## src/rtl/cdm16_int_ctrl.sv

```systemverilog
// cdm16_int_ctrl: prioritising interrupt controller feeding the cdm16 core
// Ports:
//   input_clock_i  system clock, shared with the core
//   reset_i        asynchronous active-high reset
//   src_i          raw interrupt lines, asynchronous
//   en_mask_i      per-source enable (blocks selection, not edge latching)
//   iack_i         core IAck handshake
//   irq_o          interrupt request to the core
//   int_vec_o      6-bit vector, frozen while a request is outstanding
//   pending_o      edge latches for edge sources, synced level for level sources
//   busy_o         FSM not idle
module cdm16_int_ctrl #(
  parameter int NUM_SRC = 8,
  parameter int VEC_BASE = 16,
  parameter logic [NUM_SRC-1:0] EDGE_MASK = '1
) (
  input  logic               input_clock_i,
  input  logic               reset_i,
  input  logic [NUM_SRC-1:0] src_i,
  input  logic [NUM_SRC-1:0] en_mask_i,
  input  logic               iack_i,
  output logic               irq_o,
  output logic [5:0]         int_vec_o,
  output logic [NUM_SRC-1:0] pending_o,
  output logic               busy_o
);
  localparam int SW = NUM_SRC > 1 ? $clog2(NUM_SRC) : 1;
  if (NUM_SRC < 1 || NUM_SRC > 16 || VEC_BASE < 0 || VEC_BASE + NUM_SRC - 1 > 63) begin : g_bad_param
    $error("cdm16_int_ctrl: NUM_SRC/VEC_BASE out of range");
  end
  typedef enum logic [1:0] {IDLE, REQ, ACK, GAP} state_t;
  state_t state_q, state_d;
  logic [NUM_SRC-1:0] s1_q, s2_q, hist_q, pend_q, pend_d, clr, cand_m;
  logic [SW-1:0] sel_q, sel_d, cand;
  logic cand_v, irq_q, irq_d;
  logic [5:0] vec_q, vec_d;
  assign pending_o = (pend_q & EDGE_MASK) | (s2_q & ~EDGE_MASK);
  assign cand_m = pending_o & en_mask_i;
  // descending scan so the lowest set index is the one left standing
  always_comb begin
    cand = '0;
    cand_v = 1'b0;
    for (int i = NUM_SRC - 1; i >= 0; i--)
      if (cand_m[i]) begin
        cand = SW'(i);
        cand_v = 1'b1;
      end
  end
  // retire clear is applied before the new edge so a same-cycle re-trigger survives
  assign clr = (state_q == ACK && !iack_i) ? (EDGE_MASK & (NUM_SRC'(1) << sel_q)) : '0;
  assign pend_d = (pend_q & ~clr) | (s2_q & ~hist_q & EDGE_MASK);
  always_comb begin
    state_d = state_q;
    sel_d = sel_q;
    irq_d = irq_q;
    vec_d = vec_q;
    case (state_q)
      IDLE: begin
        irq_d = cand_v;
        sel_d = cand_v ? cand : sel_q;
        vec_d = cand_v ? 6'(VEC_BASE + int'(cand)) : 6'd0;
        state_d = cand_v ? REQ : IDLE;
      end
      REQ:
        if (iack_i) state_d = ACK;
        else if (!pending_o[sel_q] || !en_mask_i[sel_q]) begin
          irq_d = 1'b0;
          vec_d = 6'd0;
          state_d = IDLE;
        end
      ACK:
        if (!iack_i) begin
          irq_d = 1'b0;
          vec_d = 6'd0;
          state_d = GAP;
        end
      default: begin
        irq_d = 1'b0;
        vec_d = 6'd0;
        state_d = IDLE;
      end
    endcase
  end
  always_ff @(posedge input_clock_i or posedge reset_i)
    if (reset_i) begin
      s1_q <= '0;
      s2_q <= '0;
      hist_q <= '0;
      pend_q <= '0;
      state_q <= IDLE;
      sel_q <= '0;
      irq_q <= 1'b0;
      vec_q <= 6'd0;
    end else begin
      s1_q <= src_i;
      s2_q <= s1_q;
      hist_q <= s2_q;
      pend_q <= pend_d;
      state_q <= state_d;
      sel_q <= sel_d;
      irq_q <= irq_d;
      vec_q <= vec_d;
    end
  assign irq_o = irq_q;
  assign int_vec_o = vec_q;
  assign busy_o = state_q != IDLE;
endmodule

```

## config.mk

```make
export PLATFORM = ihp-sg13g2
export DESIGN_NAME = cdm16_int_ctrl
export DESIGN_NICKNAME = d
export VERILOG_FILES = /design/src/rtl/cdm16_int_ctrl.sv
export SDC_FILE = /design/constraint.sdc
export NUM_CORES = 1
export LEC_CHECK = 0
export BUFFER_PORTS_ARGS = -buffer_cell sg13g2_buf_2
export CORE_MARGIN = 25
export CORE_UTILIZATION = 42
export CTS_BUF_LIST = sg13g2_buf_16
export DETAILED_ROUTE_END_ITERATION = 7
export HOLD_SLACK_MARGIN = 0.06
export PLACE_DENSITY = 0.66
export SLEW_MARGIN = 0
export SYNTH_ARGS = -nofsm -noshare
export SYNTH_HDL_FRONTEND = slang
export SYNTH_SLANG_ARGS = --single-unit
```

## constraint.sdc

```tcl
create_clock -name input_clock_i -period 2.8 [get_ports input_clock_i]
set_input_delay 0.84 -clock input_clock_i [delete_from_list [all_inputs] [get_ports input_clock_i]]
set_output_delay 0.84 -clock input_clock_i [all_outputs]
set_load 0.01 [all_outputs]
```

==> metrics.yaml, run 1 <==
global_routing:
  grt_start_max_net_pins: 9
  grt_busiest_layer: "Metal2"
  grt_antenna_before_repair: 0
  use_metal2_pct: 10.4
  use_metal4_pct: 0
  grt_pass1_vias: 1169
  grt-ovfl-total: 0
  grt_pass1_wl_um: 7770
  metal3_usage_pct: 6.54
  globalRouteTotalUtil_pct: 4.12
critical_path:
  cpPeakStageDelay_ps: 300
  required_ps: 2830
  path_class: "input port to register"
  r2r_cells: 4
  path_cells: "buf_2 > and2_1 > mux4_1 > a221oi_1 > o21ai_1"
  path_depth: 5
  cp_top_family: "compound AO/OA/AOI/OAI gates"
  endpoint_kind: "register"
  crit_slowest_cell: "a221oi_1"
  cp.arrival_ps: 1640
  path_max_fanout: 4
  startpoint_type: "input port"
  path_buf_inv: 1
detailed_routing:
  drc_errors: 0
  drt_iter0_drc: 129
  vias: 1101
  totalWireLength_um: 4930
  wl_per_cell_um: 26.8
  dr.pass1.iters: 4
  antenna_left: 0
  viasPerCell: 5.98
synth:
  synth_area_um2: 2870
  synth.distinct_cells: 23
  yosys_most_used_dff: "dfrbpq_1"
  yosysWarnings: 1
  syn-mean-instance-area_um2: 21.6
  synth_seq_area_share_pct: 70.0
  synth_cells: 133
  ys_ff_latch: 41
clocking:
  cts_root_buffer: "buf_16"
  cts_buffer_depth: 2
  cts_buffers: 9
  clkTransAtPathRegs_ps: 20
  ctsResizeCount: 0
  cts_tree: "done"
  htreeDepth: 3
  postCtsHoldBufs: 0
  postCtsSetupBuffers: 0
  clk_latency_ps: 160
  cts_sinks: 41
run_status:
  status: "complete, no violations"
floorplanning:
  start_util_pct: 44.1
  tap_cells: 0
  die_w_um: 133
  core_um2: 6520
  die_h_um: 133
  std_cell_rows: 21
  ios: 35
  dieArea_um2: 17600
pwr:
  ir_drop_uv: 4610
  swShare_pct: 20.5
  power_frac_clock_pct: 35.9
  seq_power_share_pct: 50.1
  power.net_switching_mw: 0.378
  p_int_mw: 1.46
  combPwrFrac_pct: 14.0
  power.density_nw_per_um2: 507
  power.leakage_nw: 208
sta:
  slew_viol_final: 0
  worstMarginPinSlew_ps: 326
  fanout_violations: 0
  relSlewSlack_pct: 87.0
  final_hold_viol_count: 0
  final.period_utilization_pct: 57.4
  setup_viol: 0
  rsz0062_at_grt: "no"
  fin_crit_ps: 1610
  fmaxAchievable_ghz: 0.622
  setup-tns-final_ps: 0
  fin_worst_skew_ps: 2.83
worst_hold_path:
  whs_path_depth: 0
  hold_path_class: "register to register"
final_layout:
  layout-drive-gt1-share_pct: 23.4
  fin_nets: 198
  diodes: 0
  syn_to_final_growth_pct: 26.4
  stdcell_count: 184
  final_cell_mix: "dfrbpq_1 (41), buf_2 (32), o21ai_1 (25), inv_1 (23)"
  final_common_cell: "dfrbpq_1"
placed_design:
  placed_cells: 168
  numPortBuffers: 32
  post-dp-hpwl_um: 3900
  gp_congestion: 0.542
run:
  drv_cap: 0
## power groups by stage
stage / Sequential (mW) / Clock [mW] / Combinational, mW
4_1_cts: 0.924 / 0.672 / 0.257
3_3_place_gp: 0.926 / 0 / 0.250
6_report: 0.923 / 0.661 / 0.257
3_5_place_dp: 0.928 / 0 / 0.255
5_1_grt: 0.932 / 0.694 / 0.285
2_1_floorplan: 0.924 / 0 / 0.164
## flip-flops by register name, indices dropped and copies added (netlist names)
signal	cells
hist_q	8
pending_o	8
state_q	2
int_vec_o	4
sel_q	3
s1_q	8
s2_q	8
## final timing paths
check | startpoint | slack [ps] | to
hold / removal | s1_q[4] | 190 | s2_q[4]
setup reg to reg | pending_o[0] | 1720 | int_vec_o[2]
max in group asynchronous | reset_i | 1250 | state_q[0]
min in group asynchronous | reset_i | 930 | s2_q[2]
hold reg to reg | s1_q[4] | 190 | s2_q[4]
setup / recovery | en_mask_i[0] | 1190 | int_vec_o[2]
## area by class of cell
class | instances | area (µm²)
tie | 2 | 14.5
inverter | 17 | 105
timing repair buffer | 38 | 334
sequential | 41 | 2010
clock inverter | 7 | 38.1
clock buffer | 9 | 408
multi-input combinational | 70 | 720
fill | 349 | 2890
## stage by stage
stage	instance area (µm²)	power, mW	hold WS, ps	utilization [%]	worst slack, ps
2_1_floorplan	2880	1.09	184	-	1040
6_report	3630	1.84	190	55.7	1190
5_1_grt	3630	1.91	193	55.7	1120
3_5_place_dp	3180	1.18	184	48.8	1050
3_3_place_gp	3180	1.18	185	48.8	1080
4_1_cts	3630	1.85	191	55.7	1210
## synthesized netlist by cell type, drive strengths merged, types with 2 or more instances
master  number  area (µm²)
dfrbpq      41        2010
nor2         3        21.8
nand2b       3        27.2
nor4         2        21.8
mux4         2        76.2
a21oi        2        18.1
o21ai       25         227
nand3        2        18.1
and2         8        74.4
a22oi        3        32.5
a221oi       3        43.5
buf          4        29.0
a21o         3        38.1
inv         17         105
nand2        9        65.3
## cell families after synthesis
kind of cell | after synthesis | synth area share (%)
flip-flops | 41 | 70.0
buffers and inverters | 21 | 4.68
AO/OA/AOI/OAI | 36 | 12.5
other | 1 | 0.253
multiplexers | 2 | 2.65
AND/OR/NAND/NOR | 32 | 9.92
## routing by layer
layer | wire [µm] | share of wire, %
Metal4 | 131 | 2.7
Metal3 | 2210 | 45
Metal2 | 2600 | 53
Metal5 | 0 | 0
Note: power is estimated with default switching activity, not from simulation.
==> run 2: changes to the inputs <==
PLACE_DENSITY = 0.68   (was 0.66)
clock period = 1.4 ns   (was 2.8 ns; I/O delays follow)
==> run 2 against run 1 <==
  * Sequential power rose by 99%
  * First-iteration DRC count fell by 57%
  * Final cell count is 0.54% lower
  * Worst hold slack better by 1.4 ps
  * Final area rose by 0.80%
  * Critical path depth stayed put
  * Die area stayed put
  * Combinational power grew 100%
  * Setup slack got worse by 930 ps
  * Core utilization increased by 0.45 points
==> metrics.yaml, run 2 (synthesized netlist as in run 1, its figures left out) <==
clocking:
  postCtsSetupBuffers: 0
  htreeDepth: 3
  cts_buffers: 9
  clk_latency_ps: 160
  cts_tree: "done"
  cts_buffer_depth: 2
  cts_root_buffer: "buf_16"
  ctsResizeCount: 0
  clkTransAtPathRegs_ps: 20
  postCtsHoldBufs: 0
  cts_sinks: 41
worst_hold_path:
  hold_path_end: "s2_q[6]"
  min-delay-start: "s1_q[6]"
  hold_path_class: "register to register"
  whs_path_depth: 0
critical_path:
  endpoint_kind: "register"
  crit_slowest_cell: "a221oi_1"
  path_buf_inv: 1
  path_max_fanout: 4
  startpoint_type: "input port"
  required_ps: 1430
  path_class: "input port to register"
  cpPeakStageDelay_ps: 280
  cp_top_family: "compound AO/OA/AOI/OAI gates"
  reg2reg_from: "pending_o[2]"
  r2r_cells: 4
  reg2reg_slack_ps: 350
  path_cells: "buf_2 > and2_2 > mux4_1 > a221oi_1 > o21ai_1"
  r2r-end: "int_vec_o[1]"
  crit_path_start: "en_mask_i[2]"
  cp.arrival_ps: 1170
global_routing:
  grt_pass1_wl_um: 7720
  globalRouteTotalUtil_pct: 4.18
  grt_antenna_before_repair: 0
  grt_pass1_vias: 1147
  grt_start_max_net_pins: 9
  grt-ovfl-total: 0
sta:
  rsz0062_at_grt: "no"
  setup-tns-final_ps: 0
  setup_viol: 0
  relSlewSlack_pct: 88.4
  fin_worst_skew_ps: 3.60
  final_hold_viol_count: 0
  final.period_utilization_pct: 81.0
  slew_viol_final: 0
  fanout_violations: 0
  worst_slack_ps: 267
  fmaxAchievable_ghz: 0.882
  fin_crit_ps: 1130
  worstMarginPinSlew_ps: 292
placed_design:
  post-dp-hpwl_um: 3990
  numPortBuffers: 32
  dpl_worst_slack_ps: 108
  gp_congestion: 0.533
  placed_cells: 167
detailed_routing:
  vias: 1102
  wl_per_cell_um: 27.3
  wl_metal4_um: 166
  route.metal3.wl_um: 2380
  antenna_left: 0
  viasPerCell: 6.02
  totalWireLength_um: 5010
  wirelength_metal2_um: 2460
  drt_iter0_drc: 56
  dr.pass1.iters: 4
  drc_errors: 0
floorplanning:
  dieArea_um2: 17600
  ios: 35
  die_w_um: 133
  tap_cells: 0
  std_cell_rows: 21
  die_h_um: 133
  start_util_pct: 44.1
  core_um2: 6520
final_layout:
  fin_nets: 197
  layout-drive-gt1-share_pct: 25.7
  syn_to_final_growth_pct: 27.4
  stdcell_count: 183
  final_common_cell: "dfrbpq_1"
  diodes: 0
  fin_util_pct: 56.1
  final_cell_mix: "dfrbpq_1 (41), buf_2 (34), o21ai_1 (25), inv_1 (23)"
pwr:
  power.density_nw_per_um2: 1000
  power.leakage_nw: 208
  ir_drop_uv: 9000
run_status:
  status: "complete, no violations"
run:
  drv_cap: 0
[run 2: changes by cell type in the layout (fill, tap and decap cells not counted)]
cell,delta
buf_1,-5
buf_2,+2
buf_8,+2
[run 2: metal layers]
| metal | share of wire, % | GRT usage, % |
|---|---|---|
| Metal5 | 0 | 0 |
| Metal4 | 3.3 | 0 |
| Metal2 | 49 | 9.90 |
| Metal3 | 48 | 7.11 |
[run 2: metrics by stage]
step	hold WS, ps	cell area [µm²]	power (mW)
after floorplan	184	2880	2.18
after global placement	184	3210	2.35
after detailed placement	187	3210	2.36
after CTS	193	3660	3.70
after global routing	194	3660	3.82
final	192	3660	3.67
[run 2: how the worst max path moves through the flow]
| stage | endpoint | slack (ps) | cells past startpoint |
|---|---|---|---|
| 2_1_floorplan | hist_q[0] | 60 | 1 |
| 5_1_grt | int_vec_o[2] | 240 | 5 |
| 3_3_place_gp | int_vec_o[0] | 150 | 5 |
| 3_5_place_dp | int_vec_o[4] | 110 | 5 |
| 6_report | int_vec_o[1] | 270 | 5 |
| 4_1_cts | int_vec_o[2] | 290 | 5 |
[run 2: final cells by class]
| type | count | area, µm² |
|---|---|---|
| multi-input combinational | 70 | 720 |
| fill | 346 | 2860 |
| inverter | 17 | 105 |
| tie | 2 | 14.5 |
| timing repair buffer | 37 | 363 |
| clock buffer | 9 | 408 |
| clock inverter | 7 | 38.1 |
| sequential | 41 | 2010 |
[run 2: power by group]
part           internal [mW]  switching [mW]
clock network          0.947           0.366
logic                  0.227           0.289
registers               1.76          0.0855
==> run 3: changes to the inputs <==
ABC_AREA = 1   (was not set)
clock period = 1 ns   (was 1.4 ns; I/O delays follow)
==> run 3 against run 2 <==
  * The run now ends with setup timing unresolved
  * Clock skew is 0.68 ps lower
  * Area after synthesis up 5.9%
  * Critical path depth rose by 6
  * Highest routed layer unchanged
==> metrics.yaml, run 3 <==
run_status:
  status: "finished with violations"
  violations: "setup timing"
detailed_routing:
  antenna_left: 0
  totalWireLength_um: 5240
  vias: 1271
  drc_errors: 0
  wl_per_cell_um: 21.2
  drt_iter0_drc: 85
  dr.pass1.iters: 4
  viasPerCell: 5.15
global_routing:
  grt_antenna_before_repair: 0
  grt_pass1_vias: 1326
  grt_start_max_net_pins: 9
  globalRouteTotalUtil_pct: 4.32
  grt_pass1_wl_um: 8300
  grt-ovfl-total: 0
pwr:
  combPwrFrac_pct: 19.2
  ir_drop_uv: 9170
  power.total_mw: 5.50
  seq_power_share_pct: 47.1
  power.net_switching_mw: 1.26
  power.leakage_nw: 214
  power_frac_clock_pct: 33.7
  p_int_mw: 4.24
  power.density_nw_per_um2: 1360
  swShare_pct: 22.9
sta:
  worstMarginPinSlew_ps: 213
  setup_viol: 5
  slew_viol_final: 0
  fin_worst_skew_ps: 2.93
  final_hold_viol_count: 0
  fmaxAchievable_ghz: 0.967
  fanout_violations: 0
  relSlewSlack_pct: 91.5
  final.period_utilization_pct: 103
  worst_slack_ps: -33.9
  fin_crit_ps: 1030
  rsz0062_at_grt: "yes"
critical_path:
  endpoint_kind: "register"
  cp.arrival_ps: 1070
  startpoint_type: "register"
  path_class: "register to register"
  required_ps: 1040
  path_max_fanout: 7
clocking:
  cts_buffer_depth: 2
  cts_root_buffer: "buf_16"
  htreeDepth: 3
  cts_tree: "done"
  cts_buffers: 9
  cts_sinks: 41
  clkTransAtPathRegs_ps: 20
  postCtsHoldBufs: 0
  clk_latency_ps: 160
floorplanning:
  std_cell_rows: 22
  die_w_um: 135
  tap_cells: 0
  core_um2: 7030
  die_h_um: 135
  dieArea_um2: 18200
  start_util_pct: 43.3
  ios: 35
synth:
  synth_top_area_share_pct: 66.1
  synth_cells: 163
  synth.most_common_cell: "dfrbpq_1"
  synth_area_um2: 3040
  synth_common_cells: "dfrbpq_1 (41), nand2_1 (31), o21ai_1 (23)"
  syn-mean-instance-area_um2: 18.6
  synth_seq_area_share_pct: 66.1
  yosysWarnings: 1
  ys_ff_latch: 41
  synth.distinct_cells: 20
  synth_top_area_cell: "dfrbpq_1"
  synth_area_leaders: "dfrbpq_1 (66%), nand2_1 (7.4%), o21ai_1 (6.9%), inv_1 (3.9%), nand2_2 (3.6%)"
  yosys_most_used_dff: "dfrbpq_1"
placed_design:
  numPortBuffers: 32
  postPlaceCellArea_um2: 3560
  dpl_worst_slack_ps: -56.0
  gp_congestion: 0.520
  post-dp-hpwl_um: 4170
final_layout:
  stdcell_area_um2: 4050
  final_common_cell: "dfrbpq_1"
  syn_to_final_growth_pct: 33.3
  layout-drive-gt1-share_pct: 30.0
  fin_nets: 261
  final_cell_mix: "dfrbpq_1 (39), buf_2 (37), buf_1 (32), inv_1 (28), nand2_1 (26)"
  diodes: 0
worst_hold_path:
  hold_path_class: "register to register"
run:
  drv_cap: 0
==> run 3: changes by cell type in the layout (fill, tap and decap cells not counted), sizes merged, moves of 3 or more <==
cell / change
buf: +34
nand2: +32
nand3: +4
nor2: +8
a221oi: -3
inv: +6
and2: -8
==> run 3: logic make-up (layout without fill, tap and decap cells) <==
logic type	Yosys count	count (layout)	share of synthesized area [%]
other	1	2	0.239
DFF	41	41	66.1
AOI/OAI and AO/OA	30	30	9.25
buffers and inverters	27	110	6.39
and+or+nand+nor	64	64	18.0
==> run 3: power groups by stage <==
stage | clock network (mW) | logic (mW) | registers (mW)
after floorplan | 0 | 0.655 | 2.58
after CTS | 1.89 | 1.02 | 2.59
after global routing | 1.96 | 1.19 | 2.62
final | 1.85 | 1.06 | 2.59
after detailed placement | 0 | 0.998 | 2.60
after global placement | 0 | 0.993 | 2.59
==> run 3: metal layers <==
metal   share of wire [%]  wire length (µm)  global-route usage, %  up-vias
Metal3                 45              2380                   6.83       19
Metal2                 53              2770                   10.9      537
Metal1                  -                 -                      -      715
Metal5                  0                 0                      0        -
Metal4                1.8                96                      0        0
==> run 3: stage by stage <==
step	utilization (%)	TNS, ps	hold slack (ps)	cells
6_report	57.6	-122	190	247
5_1_grt	57.6	-450	192	247
4_1_cts	57.2	0	190	246
3_5_place_dp	50.6	-216	184	229
3_3_place_gp	50.6	-211	184	229
2_1_floorplan	-	0	184	164
==> run 3: path summary, 6_finish.rpt <==
path	end	slack, ps	startpoint	depth (start not counted)
max reg2reg	int_vec_o[0]	-30	sel_q[0]	11
min in group asynchronous	pending_o[4]	380	reset_i	2
max	int_vec_o[0]	-30	sel_q[0]	11
min reg2reg	s2_q[0]	190	s1_q[0]	0
min	s2_q[0]	190	s1_q[0]	0
max in group asynchronous	hist_q[3]	340	reset_i	3
==> run 3: area by class of cell <==
class,instances,area [µm²]
Fill cell,385,2980
Sequential cell,41,2010
Multi-Input combinational cell,94,851
Timing Repair Buffer,71,597
Clock buffer,9,408
Inverter,23,129
Clock inverter,7,38.1
Tie cell,2,14.5
==> run 3: timing repair <==
action / CTS / global route
setup buffers: 1 / 1
cloned: 0 / 0
gates resized for setup: 4 / 7
pin swaps: 1 / 6
setup endpoints to repair: 5 / 5
==> run 3: worst max-delay path: stages, from the launching register on <==
cell,delay (ps)
dfrbpq_2,230
buf_2,110
nand3_1,110
nand2_2,60
nor2_2,40
nor2_2,50
nand2_2,60
nand2_2,40
nand2_2,50
nand2_2,80
nand2_2,70
nand2_2,30
